--- src/rtl/robot_sensor_scan.sv ---
// Sensor scan stage for the robot FSM: reads own/front/left map cells and
// produces head/left/barrier/under flags with a fixed 4-cycle latency.
//
// Ports:
//   clock_50, reset_key        clock and synchronous active-low reset
//   start                      scan request, sampled only while idle
//   robot_row/column/orient.   robot pose captured when a scan is accepted
//   map_rd_en/row/column       synchronous map read request
//   map_data                   cell code, valid the cycle after the request
//   head/left/barrier/under    sensor flags, held between scans
//   sensors_valid              one-cycle pulse after the flags update
//   busy                       scan in progress
module robot_sensor_scan #(
  parameter int ROWS = 10,
  parameter int COLS = 20
) (
  input  logic       clock_50,
  input  logic       reset_key,
  input  logic       start,
  input  logic [3:0] robot_row,
  input  logic [4:0] robot_column,
  input  logic [3:0] robot_orientation,
  output logic       map_rd_en,
  output logic [3:0] map_row,
  output logic [4:0] map_column,
  input  logic [2:0] map_data,
  output logic       head,
  output logic       left,
  output logic       barrier,
  output logic       under,
  output logic       sensors_valid,
  output logic       busy
);

  typedef enum logic [2:0] {
    IDLE,
    RD_UNDER,
    RD_HEAD,
    RD_LEFT,
    CAPTURE
  } state_t;

  typedef enum logic [1:0] {
    DIR_N,
    DIR_S,
    DIR_E,
    DIR_W
  } dir_t;

  localparam logic [4:0] ROW_MAX = 5'(ROWS);
  localparam logic [5:0] COL_MAX = 6'(COLS);
  localparam logic [2:0] C_WALL  = 3'b001;

  state_t     state;
  dir_t       req_dir;
  logic [4:0] req_row;
  logic [5:0] req_col;
  logic [2:0] own_code;
  logic [2:0] front_code;
  logic       pend_off;

  dir_t       dir_in;
  logic [4:0] front_r;
  logic [5:0] front_c;
  logic [4:0] left_r;
  logic [5:0] left_c;
  logic [4:0] addr_r;
  logic [5:0] addr_c;
  logic       addr_go;
  logic       on_map;
  logic       rd_next;
  logic [2:0] code_in;

  function automatic logic is_trash(input logic [2:0] code);
    return (code == 3'b010) || (code == 3'b011) || (code == 3'b100);
  endfunction

  // Unused orientation codes fall back to north.
  always_comb begin
    dir_in = DIR_N;
    if (robot_orientation[3:2] == 2'b00) begin
      dir_in = dir_t'(robot_orientation[1:0]);
    end
  end

  // One guard bit: 0-1 wraps to all ones, which is beyond the map
  // and therefore off-map, same as row/col 0 or ROWS+1/COLS+1.
  always_comb begin
    front_r = req_row;
    front_c = req_col;
    left_r  = req_row;
    left_c  = req_col;
    unique case (req_dir)
      DIR_N: begin
        front_r = req_row - 5'd1;
        left_c  = req_col - 6'd1;
      end
      DIR_S: begin
        front_r = req_row + 5'd1;
        left_c  = req_col + 6'd1;
      end
      DIR_E: begin
        front_c = req_col + 6'd1;
        left_r  = req_row - 5'd1;
      end
      DIR_W: begin
        front_c = req_col - 6'd1;
        left_r  = req_row + 5'd1;
      end
    endcase
  end

  // Address for the state being entered; the own cell comes straight
  // from the inputs because it is latched on the same edge.
  always_comb begin
    addr_r  = '0;
    addr_c  = '0;
    addr_go = 1'b0;
    unique case (state)
      IDLE: begin
        addr_r  = {1'b0, robot_row};
        addr_c  = {1'b0, robot_column};
        addr_go = start;
      end
      RD_UNDER: begin
        addr_r  = front_r;
        addr_c  = front_c;
        addr_go = 1'b1;
      end
      RD_HEAD: begin
        addr_r  = left_r;
        addr_c  = left_c;
        addr_go = 1'b1;
      end
      default: begin
        addr_go = 1'b0;
      end
    endcase
  end

  assign on_map = (addr_r != '0) && (addr_r <= ROW_MAX)
               && (addr_c != '0) && (addr_c <= COL_MAX);
  assign rd_next = addr_go && on_map;

  // A read that was suppressed as off-map reads back as a wall.
  assign code_in = pend_off ? C_WALL : map_data;

  always_ff @(posedge clock_50) begin
    if (!reset_key) begin
      state         <= IDLE;
      req_dir       <= DIR_N;
      req_row       <= '0;
      req_col       <= '0;
      own_code      <= '0;
      front_code    <= '0;
      pend_off      <= 1'b0;
      map_rd_en     <= 1'b0;
      map_row       <= '0;
      map_column    <= '0;
      head          <= 1'b0;
      left          <= 1'b0;
      barrier       <= 1'b0;
      under         <= 1'b0;
      sensors_valid <= 1'b0;
      busy          <= 1'b0;
    end else begin
      sensors_valid <= 1'b0;
      map_rd_en     <= rd_next;
      map_row       <= rd_next ? addr_r[3:0] : 4'd0;
      map_column    <= rd_next ? addr_c[4:0] : 5'd0;
      pend_off      <= ~map_rd_en;
      unique case (state)
        IDLE: begin
          if (start) begin
            req_row <= {1'b0, robot_row};
            req_col <= {1'b0, robot_column};
            req_dir <= dir_in;
            busy    <= 1'b1;
            state   <= RD_UNDER;
          end
        end
        RD_UNDER: begin
          state <= RD_HEAD;
        end
        RD_HEAD: begin
          own_code <= code_in;
          state    <= RD_LEFT;
        end
        RD_LEFT: begin
          front_code <= code_in;
          state      <= CAPTURE;
        end
        CAPTURE: begin
          under         <= is_trash(own_code);
          head          <= (front_code == C_WALL);
          barrier       <= is_trash(front_code);
          left          <= (code_in == C_WALL);
          sensors_valid <= 1'b1;
          busy          <= 1'b0;
          state         <= IDLE;
        end
        default: begin
          state <= IDLE;
        end
      endcase
    end
  end

endmodule

--- config.mk ---
export PLATFORM = asap7
export DESIGN_NAME = robot_sensor_scan
export DESIGN_NICKNAME = d
export VERILOG_FILES = /design/src/rtl/robot_sensor_scan.sv
export SDC_FILE = /design/constraint.sdc
export NUM_CORES = 1
export LEC_CHECK = 0
export BUFFER_PORTS_ARGS = -buffer_cell BUFx2_ASAP7_75t_R
export CELL_PAD_IN_SITES_DETAIL_PLACEMENT = 1
export CELL_PAD_IN_SITES_GLOBAL_PLACEMENT = 1
export CORE_MARGIN = 2
export CORE_UTILIZATION = 45
export CORNER = WC
export CTS_CLUSTER_SIZE = 28
export DETAILED_ROUTE_END_ITERATION = 10
export PLACE_DENSITY = 0.81
export RECOVER_POWER = 100
export SYNTH_ARGS = -nofsm -noshare
export SYNTH_HDL_FRONTEND = slang
export SYNTH_SLANG_ARGS = --single-unit
--- constraint.sdc ---
# times in ps, capacitances in fF
create_clock -name clock_50 -period 680 [get_ports clock_50]
set_input_delay 102 -clock clock_50 [delete_from_list [all_inputs] [get_ports clock_50]]
set_output_delay 102 -clock clock_50 [all_outputs]
set_load 2 [all_outputs]
* Word level (Yosys, flattened, before mapping)
Index checks and enable logic that the tools add are counted.
** Word-level totals
- Bits in registers :: 37
** Cells by class
- Add/sub/neg operators :: 4
- Bitwise logic cells :: 1
- Equality and inequality tests :: 16
- Reductions and logical operators :: 18
- Mux-type cells :: 14
- $lt $le $gt $ge :: 2
** Operators by type and width (number)
- one-hot mux 6 bit (2 select lines) :: 2
- one-hot mux 5 bit (2 select lines) :: 2
- equality test 3 x 2 -> 1 bit (second input constant) :: 6
- one-hot mux 6 bit (3 select lines) :: 1
- one-hot mux 5 bit (3 select lines) :: 1
- one-hot mux 3 bit (4 select lines) :: 1
- equality test 3 x 1 -> 1 bit (second input constant) :: 3
- equality test 3 bit (second input constant) :: 3
- adder 5 x 1 -> 6 bit (second input constant) :: 1
- less-or-equal comparator 6 x 5 -> 1 bit (second input constant) :: 1
- two-way mux 3 bit :: 2
- AND reduction 2 bit :: 3
- nonzero test 6 bit :: 1
- subtractor 5 x 1 -> 6 bit (second input constant) :: 1
- adder 4 x 1 -> 5 bit (second input constant) :: 1
- less-or-equal comparator 5 x 4 -> 1 bit (second input constant) :: 1
- nonzero test 5 bit :: 1
- subtractor 4 x 1 -> 5 bit (second input constant) :: 1
- equality test 2 bit (second input constant) :: 2
- logical AND 1 bit :: 4
- zero test 2 bit :: 2
- logical OR 1 bit :: 4
- one-hot mux 1 bit (2 select lines) :: 2
- zero test 3 bit :: 1
- other kinds (7) :: 8

* Longest topological paths before layout
Gate-level depths: netlist (run 1).
- Depth in word-level cells :: 9
- Depth in mapped cells :: 10
- Depth with buffers taken out :: 7

* Worst setup path after synthesis (run 1)
Ideal clock, no wire load.
- Path kind :: flip-flop to flip-flop
- Start point :: register req_row[1]
- End point :: register map_row[1]
- Stages on the path, launching flop included :: 10
- Data arrival time :: 468.1 ps
- Library setup time :: 30.0 ps
- Clock period less this slack :: 498.1 ps
- Data required time :: 650.0 ps
- Slack :: 181.9 ps
- Path through :: DFFHQNx1 BUFx2 OR3x1 AO21x1 XOR2x2 AO221x1 OR3x1 OA211x2 BUFx2 AND5x1
** On the way
- Cells in the longest elaborated chain, start to end :: 9
- Elaborated cells between the ends (all ways) :: 12
- Those cells by class :: add/sub: 2; order compare: 1; mux: 3; reduce/logical: 6
** Ends and longest elaborated chain
- start, declared :: line 56 : logic [4:0] req_row;
- start signal, assigned :: line 175 : req_row <= {1'b0, robot_row};
- adder 4 x 1 -> 5 bit / subtractor 4 x 1 -> 5 bit (equally long branches)
- one-hot mux 5 bit (2 select lines) :: line 93 : unique case (req_dir)
- one-hot mux 5 bit (3 select lines) * :: line 119 : unique case (state)
- less-or-equal comparator 5 x 4 -> 1 bit / nonzero test 5 bit (equally long branches) :: line 141 : assign on_map = (addr_r != '0) && (addr_r <= ROW_MAX)
- logical AND 1 bit :: line 141
- logical AND 1 bit (2 in series) :: line 142 : && (addr_c != '0) && (addr_c <= COL_MAX);
- logical AND 1 bit :: line 143 : assign rd_next = addr_go && on_map;
- AND reduction 2 bit (no source line)
- end signal, assigned :: line 169 : map_row <= rd_next ? addr_r[3:0] : 4'd0;
- end, declared :: line 24 : output logic [3:0] map_row,
Mark *: on every way between the ends. The rest lies on a longest branch, timed or not.
A chain may end at the register's enable or synchronous reset.

* Worst setup path in the final report (run 1)
- Start point :: register req_dir[0]
- End point :: register map_row[3]
** On the way
- Cells in the longest elaborated chain, start to end :: 9
- Elaborated cells between the ends (all ways) :: 19
- Those cells by class :: order compare: 2; eq/ne: 3; mux: 6; reduce/logical: 8
** Ends and longest elaborated chain
- start, declared :: line 55 : dir_t req_dir;
- start signal, assigned :: line 177 : req_dir <= dir_in;
- equality test 2 bit (tied with other cells) :: line 93
- one-hot mux 5 bit (2 select lines) :: line 93
- one-hot mux 5 bit (3 select lines) :: line 119
- less-or-equal comparator 5 x 4 -> 1 bit / nonzero test 5 bit (equally long branches) :: line 141
- logical AND 1 bit :: line 141
- logical AND 1 bit (2 in series) :: line 142
- logical AND 1 bit :: line 143
- AND reduction 2 bit (no source line)
Parallel ways exist; a longest one is shown, timed or not.

==> impl_results.md, run 1 <==
- RD Place Congestion: between 0.5 and 0.6
- Die ar.: 165 um^2
- Die X: approximately 13 um
- Root Buffer: BUFx2
- Post-CTS Setup Inserts: 0
- Count of warnings emitted by yosys: 1
- Std cell rows: 32
- Yosys reg bits: 37
- Finished Layout Cells: 372
- Worst-path cell chain: INVx1 -> OR4x1 -> AO21x1 -> AO32x1 -> OA21x2 -> OAI21x1 -> AND5x1
- Setup TNS: 0 ps
- Post-Route WL: ~730 um
- Diodes inserted: 0
- Max FO, Critical Path: 13
- Vias in the first global route: ~2,400
- Pwr/cell area: roughly 3800 nW/um^2
- Dpl cells: about 360
- Clk slew on worst S/H paths: 62 ps
- Pre-antenna DRT Iters: 4
- Fillers: approximately 560
- Static leakage: 455 nW
- First-pass GRT wire length: approximately 1200 um
- Clock latency on the worst-skew pair: 83 ps
- Worst hold path class: input port to flip-flop
- WL/cell: between 1.5 and 2 um
- Synth Instances: between 200 and 300
- Final worst path period share: 0.874
- Synth Area per Inst: 0.119 um^2
- Type of origin of the critical path: flip-flop
- Hold Fails Final Rpt: 0
- Final net count: ~330
- Post-synth net total: ~320
- Max-cap violations: 0
- Worst path slowest cell: DFFHQNx1
- Post-CTS resize count: 0
- Placed wire-length estimate: 558 um
- Critical path's top delay family: compound AO/OA/AOI/OAI gates
- Buf/Inv on CP: 1
- Detailed-route via count: roughly 2,600
- Inserted Clock Buffers: 5
- Async set-or-reset flop fraction in the synthesized netlist: 0
- Post-synth top flop: DFFHQNx1
- Slew HR: 0.294
- CP required: about 740 ps
- Vias/cell: 6.97
- Final Critical Period: just under 600 ps
- Max Freq: around 1700 MHz
- Area delta synth->final: 8.61%
- Final ANT Viol Nets: 0
- CTS tree: built
- Dominant cell type by area after synthesis: DFFHQNx1
- RSZ-0062 raised after global routing: no
- Layout cell share with drive strength beyond 1: 0.396
- Final clock skew: approximately 11 ps
- CTS Sinks: 37
- Count of input and output buffers: 34
- Netlist cell types: 31
- Initial DRC count: slightly below 80
- Routed length on M3: 366 um
- Routed M2 length: ~290 um
- M4 WL: about 56 um
- Initial Util: 0.466
- Drt drc: 0
- Max-slew violation count: 0
- Top cell type's share of synthesized area: 0.306
- Post-synthesis sequential area ratio: 0.306
- H-tree depth: 2
- Outcome: finished clean
- Critical path class: flip-flop to flip-flop
- Critical Path Sink Type: flip-flop
- Cell Area, Synth: roughly 35 um^2
- Clock buffer depth: 2
- Worst-Margin Slew: around 230 ps
- Final Setup Violations: 0
- CP peak stage delay: between 150 and 200 ps
- Io pins: 35
- Core Area: 75.6 um^2
- Max VDD drop: ~0.001 V
- Arrival time at the worst endpoint: approximately 650 ps
- Gr ovfl total: 0
- Synth area leaders: DFFHQNx1 (31%), OA211x2 (8.3%), BUFx2 (6.4%)
- Overall die height: ~13 um
- Gr usage total: 0.0539
- Hold_buf cts: 0
- Largest net degree at the start of global routing: 29
-- registers in the layout (all words and copies together), names as in the netlist --
signal / cells
map_row: 4
req_row: 4
state: 3
map_column: 5
under: 1
sensors_valid: 1
map_rd_en: 1
pend_off: 1
front_code: 3
own_code: 3
req_dir: 2
busy: 1
req_col: 5
head: 1
left: 1
barrier: 1
-- cell usage in the layout (no fill, tap or decap), types with 7 or more instances in the layout --
| cell | n |
|---|---|
| OR2x2 | 7 |
| OA21x2 | 14 |
| NOR2x1 | 8 |
| AO21x1 | 19 |
| OR3x1 | 11 |
| AND2x2 | 16 |
| INVx1 | 32 |
| AND3x1 | 16 |
| OA211x2 | 25 |
| NAND2x1 | 20 |
| BUFx2 | 43 |
| DFFHQNx1 | 37 |
| AND4x1 | 14 |
-- worst register-to-register path: stages (launching register included) --
cell and delay, ps:
DFFHQNx1 150, INVx1 84, OR4x1 81, AO21x1 39, AO32x1 54, OA21x2 40, OAI21x1 49, AND5x1 74
-- metal layers --
metal  GRT usage  share of wire  vias to the layer above
M1             -              -                     1051
M2         0.120           0.39                     1398
M3         0.110           0.50                      119
M4        0.0168          0.077                       24
M5        0.0143          0.030                        0
M6             0              0                        0
M7             0              0                        -
-- path summary, 6_finish.rpt --
kind         startpoint          to  slack (ps)  depth (start not counted)
max          req_dir[0]  map_row[3]          85                          7
min               start    state[0]          58                          2
max reg2reg  req_dir[0]  map_row[3]          85                          7
min reg2reg   map_rd_en    pend_off          90                          1
-- cell usage after synthesis (6+ instances only) --
library cell and instances:
INVx1 32, AND4x1 14, BUFx2 31, OR3x1 11, DFFHQNx1 37, OR4x1 6, OR2x2 7, OA211x2 25
AO21x1 19, XOR2x2 6, NAND2x1 20, AND2x2 16, OA21x2 14, AND3x1 16, NOR2x1 8
-- power by group --
group | total (W) | internal, W | leakage, nW | switching [W]
clock network | 0.0000425 | 0.0000232 | 21.0 | 0.0000193
logic | 0.0000427 | 0.0000224 | 335 | 0.0000199
registers | 0.0000615 | 0.0000566 | 98.7 | 0.00000474
-- through the flow --
step	util	hold WS (ps)	total power [W]	cell area, um^2	setup WS [ps]
finish	0.506	57.9	0.000147	38.3	85.4
global route	0.506	50.9	0.000151	38.3	64.9
CTS	0.506	54.5	0.000147	38.3	88.6
detailed placement	0.491	91.7	0.000106	37.1	101
global placement	0.491	92.3	0.000106	37.1	121
floorplan	-	89.2	0.000102	35.2	182
-- final cells by class --
class	count	area, um^2	area share
multi-input combinational	192	20.2	0.529
sequential	37	10.8	0.282
timing repair buffer	39	2.86	0.0747
tap	64	1.87	0.0488
inverter	32	1.40	0.0366
clock buffer	7	1.01	0.0263
clock inverter	1	0.117	0.00305
-- kinds of logic after synthesis --
kind of cell / after synthesis / synth area share
AND/OR/NAND/NOR: 105 / 0.279
AO/OA/AOI/OAI: 78 / 0.255
buffers and inverters: 68 / 0.120
flip-flops: 37 / 0.306
XOR/XNOR: 9 / 0.0410
Note: power is estimated with default switching activity, not from simulation.
==> run 2, diff against run 1 <==
--- a/config.mk
+++ b/config.mk
@@ -13,7 +13,7 @@
 export CORNER = WC
 export CTS_CLUSTER_SIZE = 28
 export DETAILED_ROUTE_END_ITERATION = 10
-export PLACE_DENSITY = 0.81
+export PLACE_DENSITY_LB_ADDON = 0.3
 export RECOVER_POWER = 100
 export SYNTH_ARGS = -nofsm -noshare
 export SYNTH_HDL_FRONTEND = slang
==> impl_results.md, run 2 (same netlist as run 1, synthesis figures left out) <==
- Pwr/cell area: 3750 nW/um^2 (-2.2%)
- Fin area: 38.0 um^2 (-0.57%)
- Slew HR: 0.305 (+0.0119)
- CP required: 760 ps (+22 ps)
- First-pass GRT wire length: 1170 um (-0.85%)
- Root Buffer: BUFx2
- Final worst path period share: 0.824 (-0.0499)
- Count of input and output buffers: 34 (unchanged)
- Initial DRC count: 99 (+29%)
- Post-CTS resize count: 0 (unchanged)
- Max-cap violations: 0 (unchanged)
- Final ANT Viol Nets: 0 (unchanged)
- Clock network power share: 0.271 (-0.019)
- Setup TNS: 0 ps (unchanged)
- Pre-antenna DRT Iters: 4 (unchanged)
- Int Power: 0.0000990 W (-3.2%)
- Hold_buf cts: 0 (unchanged)
- Top flop regs: map_column x5, req_col x5
- Drt drc: 0 (unchanged)
- Worst-path cell chain: AND4x1 -> AND2x2 -> OA21x2 -> XNOR2x2 -> AO222x2 -> OR4x1 -> AND5x1
- Type of origin of the critical path: flip-flop
- Clk slew on worst S/H paths: 60 ps (-2 ps)
- Vias/cell: 6.69 (-4.0%)
- Diodes inserted: 0 (unchanged)
- WL/cell: 1.95 um (-0.83%)
- Logic pwr share: 0.299 (+0.008)
- CTS Sinks: 37 (unchanged)
- Placed wire-length estimate: 565 um (+1.4%)
- Max VDD drop: 0.000929 V (-7.2%)
- Area delta synth->final: 7.99%
- Gr usage total: 0.0540 (+0.0000700)
- Vias in the first global route: 2,415 (+1.0%)
- Clock buffer depth: 2 (unchanged)
- Pwr Total: 0.000143 W (-2.7%)
- Post-CTS Setup Inserts: 0 (unchanged)
- Critical Path Sink Type: flip-flop
- Worst-Margin Slew: 222 ps (-3.79 ps)
- Inserted Clock Buffers: 5 (unchanged)
- Core Area: 75.6 um^2 (unchanged)
- Std cell rows: 32 (unchanged)
- Max-slew violation count: 0 (unchanged)
- RD Place Congestion: 0.562 (+0.45%)
- GRT busiest layer: M2
- Post-Route WL: 723 um (-1.1%)
- Detailed-route via count: 2,482 (-4.2%)
- Layout cell share with drive strength beyond 1: 0.394 (-0.00197)
- RSZ-0062 raised after global routing: no
- Fraction of power consumed by sequential logic: 0.430 (+0.011)
- H-tree depth: 2 (unchanged)
- Global-route M4 utilization: 0.0175 (+0.000721)
- Final clock skew: 9.95 ps (-1.05 ps)
- Final Setup Violations: 0 (unchanged)
- CP peak stage delay: 147 ps (-3 ps)
- Worst path slowest cell: DFFHQNx1
- Highest-count cells in the layout ignoring fill and taps: BUFx2 (43), DFFHQNx1 (37), INVx1 (32), OA211x2 (25), NAND2x1 (20)
- Largest net degree at the start of global routing: 29 (unchanged)
- Area after DPL: 37.0 um^2 (-0.24%)
- Die ar.: 165 um^2 (unchanged)
- M3 Track Usage GR: 0.109 (-0.000732)
- Worst hold path class: input port to flip-flop
- Outcome: finished clean
- Max Freq: 1780 MHz (+6.1%)
- Fillers: 567 (+2.2%)
- Hold Fails Final Rpt: 0 (unchanged)
- Final net count: 325 (-0.31%)
- Max FO, Critical Path: 11 (-2)
- Switching pwr: 0.0000432 W (-1.8%)
- Static leakage: 450 nW (-1.2%)
- Io pins: 35 (unchanged)
- Critical path class: flip-flop to flip-flop
- Sw frac: 0.303 (+0.00297)
- CTS tree: built
- Initial Util: 0.466 (unchanged)
- Overall die height: 12.8 um (unchanged)
- Arrival time at the worst endpoint: 641 ps (-12 ps)
- Gr ovfl total: 0 (unchanged)
- Die X: 12.8 um (unchanged)
- Clock latency on the worst-skew pair: 82 ps (about the same)
- Most common cell after layout, fill and taps aside: BUFx2
- Final Critical Period: 561 ps (-34.0 ps)
- M2 GRT Util: 0.116 (-0.00397)
run 2: cell types whose count changed in the layout (fill, tap and decap cells not counted):
cell	delta
BUFx3	-1
BUFx4f	+1
BUFx10	-1
INVx3	+1
INVx6	-1
run 2: metal layers:
| metal | routed length [um] | vias up |
|---|---|---|
| M7 | 0 | - |
| M5 | 31 | 0 |
| M6 | 0 | 0 |
| M4 | 56 | 26 |
| M1 | - | 1049 |
| M3 | 343 | 92 |
| M2 | 291 | 1315 |
run 2: final cells by class:
class | count | area, um^2 | area share
Multi-Input combinational cell | 192 | 20.2 | 0.532
Timing Repair Buffer | 38 | 2.77 | 0.0728
Clock inverter | 1 | 0.0729 | 0.00192
Tap cell | 64 | 1.87 | 0.0491
Inverter | 32 | 1.40 | 0.0368
Clock buffer | 7 | 0.919 | 0.0241
Sequential cell | 37 | 10.8 | 0.284
run 2: power groups by stage:
stage          Clock (W)  Sequential, W  Combinational [W]
2_1_floorplan          0      0.0000614          0.0000404
3_3_place_gp           0      0.0000636          0.0000423
3_5_place_dp           0      0.0000636          0.0000427
4_1_cts        0.0000388      0.0000614          0.0000428
5_1_grt        0.0000404      0.0000618          0.0000449
6_report       0.0000386      0.0000614          0.0000426
run 2: worst paths after layout:
path	end	slack, ps	depth (start not counted)	start
min	state[0]	58	2	start
min reg2reg	pend_off	90	1	map_rd_en
max	map_row[2]	119	7	req_col[0]
max reg2reg	map_row[2]	119	7	req_col[0]
run 2: per-stage QoR:
| step | utilization | setup WS, ps | hold WS (ps) | std cells |
|---|---|---|---|---|
| CTS | 0.503 | 120 | 56.5 | 371 |
| finish | 0.503 | 119 | 58.0 | 371 |
| global placement | 0.490 | 136 | 91.4 | 363 |
| floorplan | - | 182 | 89.2 | 297 |
| detailed placement | 0.490 | 131 | 91.4 | 363 |
| global route | 0.503 | 101 | 52.2 | 371 |
run 2: worst max-delay path, delay by kind of cell (launching register included):
family           cells  cell delay (ps)
AO/OA/AOI/OAI        2              104
XOR/XNOR             1               52
flip-flops           1              147
AND/OR/NAND/NOR      4              256
==> run 3, diff against run 2 <==
--- a/config.mk
+++ b/config.mk
@@ -9,7 +9,7 @@
 export CELL_PAD_IN_SITES_DETAIL_PLACEMENT = 1
 export CELL_PAD_IN_SITES_GLOBAL_PLACEMENT = 1
 export CORE_MARGIN = 2
-export CORE_UTILIZATION = 45
+export CORE_UTILIZATION = 41
 export CORNER = WC
 export CTS_CLUSTER_SIZE = 28
 export DETAILED_ROUTE_END_ITERATION = 10
==> constraint.sdc (replaced) <==
# times in ps, capacitances in fF
create_clock -name clock_50 -period 480 [get_ports clock_50]
set_input_delay 72 -clock clock_50 [delete_from_list [all_inputs] [get_ports clock_50]]
set_output_delay 72 -clock clock_50 [all_outputs]
set_load 2 [all_outputs]
==> impl_results.md, run 3 (same netlist as run 1, synthesis figures left out) <==
- Critical path class: flip-flop to flip-flop
- Std cell rows: 33 (+3.1%)
- WL/cell: 2.00 um (+2.6%)
- Vias/cell: 6.68 (-0.21%)
- Inserted Clock Buffers: 5 (unchanged)
- Gr usage total: 0.0575 (+0.00350)
- Hold Fails Final Rpt: 0 (unchanged)
- Hold Path Depth: 2 (unchanged)
- Routed M2 length: 342 um (+18%)
- Reg2Reg Depth: 7 (unchanged)
- CP required: 558 ps (-202 ps)
- Area after DPL: 40.7 um^2 (+9.8%)
- Failing checks: setup timing
- Highest-count cells in the layout ignoring fill and taps: BUFx2 (77), DFFHQNx1 (37), INVx1 (30), OA211x2 (26), NAND2x1 (20)
- Final worst path period share: 1.09 (+0.266)
- Post-route setup slack: -43.3 ps (-163 ps)
- Detailed-route via count: 2,824 (+14%)
- Worst R2R End: map_row[3]
- Dpl cells: 407 (+12%)
- Overall die height: 13.3 um (+3.3%)
- Top flop regs: map_column x5, req_col x5
- Max Freq: 1910 MHz (+7.1%)
- Worst-Margin Slew: 176 ps (-46.6 ps)
- Pre-antenna DRT Iters: 4 (unchanged)
- Final Critical Period: 523 ps (-37.4 ps)
- Fin Hold WS: 26.8 ps (-31.1 ps)
- Max VDD drop: 0.00166 V (+79%)
- Gr ovfl total: 0 (unchanged)
- Largest net degree at the start of global routing: 28 (-3.4%)
- Critical Path Source: req_col[0]
- Area delta synth->final: 21.2%
- M4 WL: 61 um (+8.9%)
- Routed length on M3: 415 um (+21%)
- Final net count: 375 (+15%)
- Final Core Density: 0.522 (+0.0188)
- Vias in the first global route: 2,766 (+15%)
- Layout cell share with drive strength beyond 1: 0.485 (+0.0905)
- Outcome: finished with violations
- Worst hold path class: input port to flip-flop
- Clk slew on worst S/H paths: 64 ps (+4 ps)
- RD Place Congestion: 0.563 (+0.14%)
- Dpl ws: -37.4 ps (-168 ps)
- CTS Sinks: 37 (unchanged)
- Io pins: 35 (unchanged)
- Final Setup Violations: 10 (+10)
- Static leakage: 545 nW (+21%)
- H-tree depth: 2 (unchanged)
- Drt drc: 0 (unchanged)
- Reg2reg setup slack: -43 ps (-163 ps)
- Type of origin of the critical path: flip-flop
- Placed wire-length estimate: 639 um (+13%)
- Root Buffer: BUFx2
- Core Area: 81.8 um^2 (+8.2%)
- RSZ-0062 raised after global routing: yes
- Slew HR: 0.451 (+0.146)
- Max-slew violation count: 0 (unchanged)
- Clock buffer depth: 2 (unchanged)
- Initial DRC count: 55 (-44%)
- Most common cell after layout, fill and taps aside: BUFx2
- Critical Path Sink Type: flip-flop
- Count of input and output buffers: 34 (unchanged)
- Die X: 13.3 um (+3.3%)
- CTS tree: built
- Critical R2R Launch: req_col[0]
- Crit path to: map_row[3]
- Pwr/cell area: 5210 nW/um^2 (+39%)
- Max FO, Critical Path: 7 (-4)
- Clock latency on the worst-skew pair: 84 ps (about the same)
- Final clock skew: 12.0 ps (+2.01 ps)
- Final ANT Viol Nets: 0 (unchanged)
- Max-cap violations: 0 (unchanged)
- Arrival time at the worst endpoint: 602 ps (-39 ps)
- Initial Util: 0.431 (-0.0354)
- Finished Layout Cells: 423 (+14%)
- Fin area: 42.7 um^2 (+12%)
- Post-Route WL: 846 um (+17%)
- Fillers: 620 (+9.3%)
- Die ar.: 176 um^2 (+6.7%)
- Diodes inserted: 0 (unchanged)
- First-pass GRT wire length: 1340 um (+15%)
==> run 3: changes by cell type in the layout (fill, tap and decap cells not counted), moves of 2 or more <==
cell | before | now
BUFx2 | 43 | 77
BUFx3 | 0 | 9
BUFx6f | 0 | 5
BUFx10 | 0 | 2
INVx1 | 32 | 30
INVx2 | 0 | 2
==> run 3: routing by layer <==
layer,track usage,vias up,share of wire
M7,0.00227,-,0.0012
M3,0.121,120,0.49
M5,0.0146,2,0.027
M6,0.000689,2,0.0024
M4,0.0189,22,0.072
M1,-,1153,-
M2,0.120,1525,0.40
==> run 3: layout make-up <==
type / count / area [um^2] / share of cell area
multi-input combinational: 194 / 20.6 / 0.482
sequential: 37 / 10.8 / 0.253
timing repair buffer: 86 / 6.77 / 0.158
tap: 66 / 1.92 / 0.0451
inverter: 32 / 1.43 / 0.0335
clock buffer: 8 / 1.21 / 0.0283
==> run 3: what timing repair did <==
item / CTS / global route
hold endpoints to repair: 0 / 0
resized for setup: 2 / 3
cloned: 2 / 0
endpoints found under the setup margin: 10 / 10
pin swaps: 10 / 4
hold buffers: 0 / 0
setup buffers: 6 / 0
==> run 3: how the worst min path moves through the flow <==
stage,from,to,slack [ps]
6_report,start,state[0],27
2_1_floorplan,map_rd_en,pend_off,89
3_5_place_dp,map_rd_en,pend_off,92
3_3_place_gp,map_rd_en,pend_off,91
5_1_grt,start,state[0],20
4_1_cts,start,state[0],25
==> run 3: stage by stage <==
stage          total power (W)  setup TNS (ps)
6_report              0.000223            -314
3_5_place_dp          0.000159            -276
5_1_grt               0.000229            -412
4_1_cts               0.000223            -261
2_1_floorplan         0.000145           -36.3
3_3_place_gp          0.000158            -162
==> run 3: critical path, stage by stage (launching register included) <==
cell and delay (ps):
DFFHQNx1 119, OR4x1 77, OR2x2 42, AO21x1 32
XOR2x2 40, AO222x2 76, OR4x1 83, AND5x1 48
==> run 3: report_power, final <==
group          internal [W]  switching, W  total [W]
combinational     0.0000389     0.0000350  0.0000743
clock             0.0000384     0.0000254  0.0000637
sequential        0.0000802    0.00000433  0.0000846
total              0.000157     0.0000647   0.000223
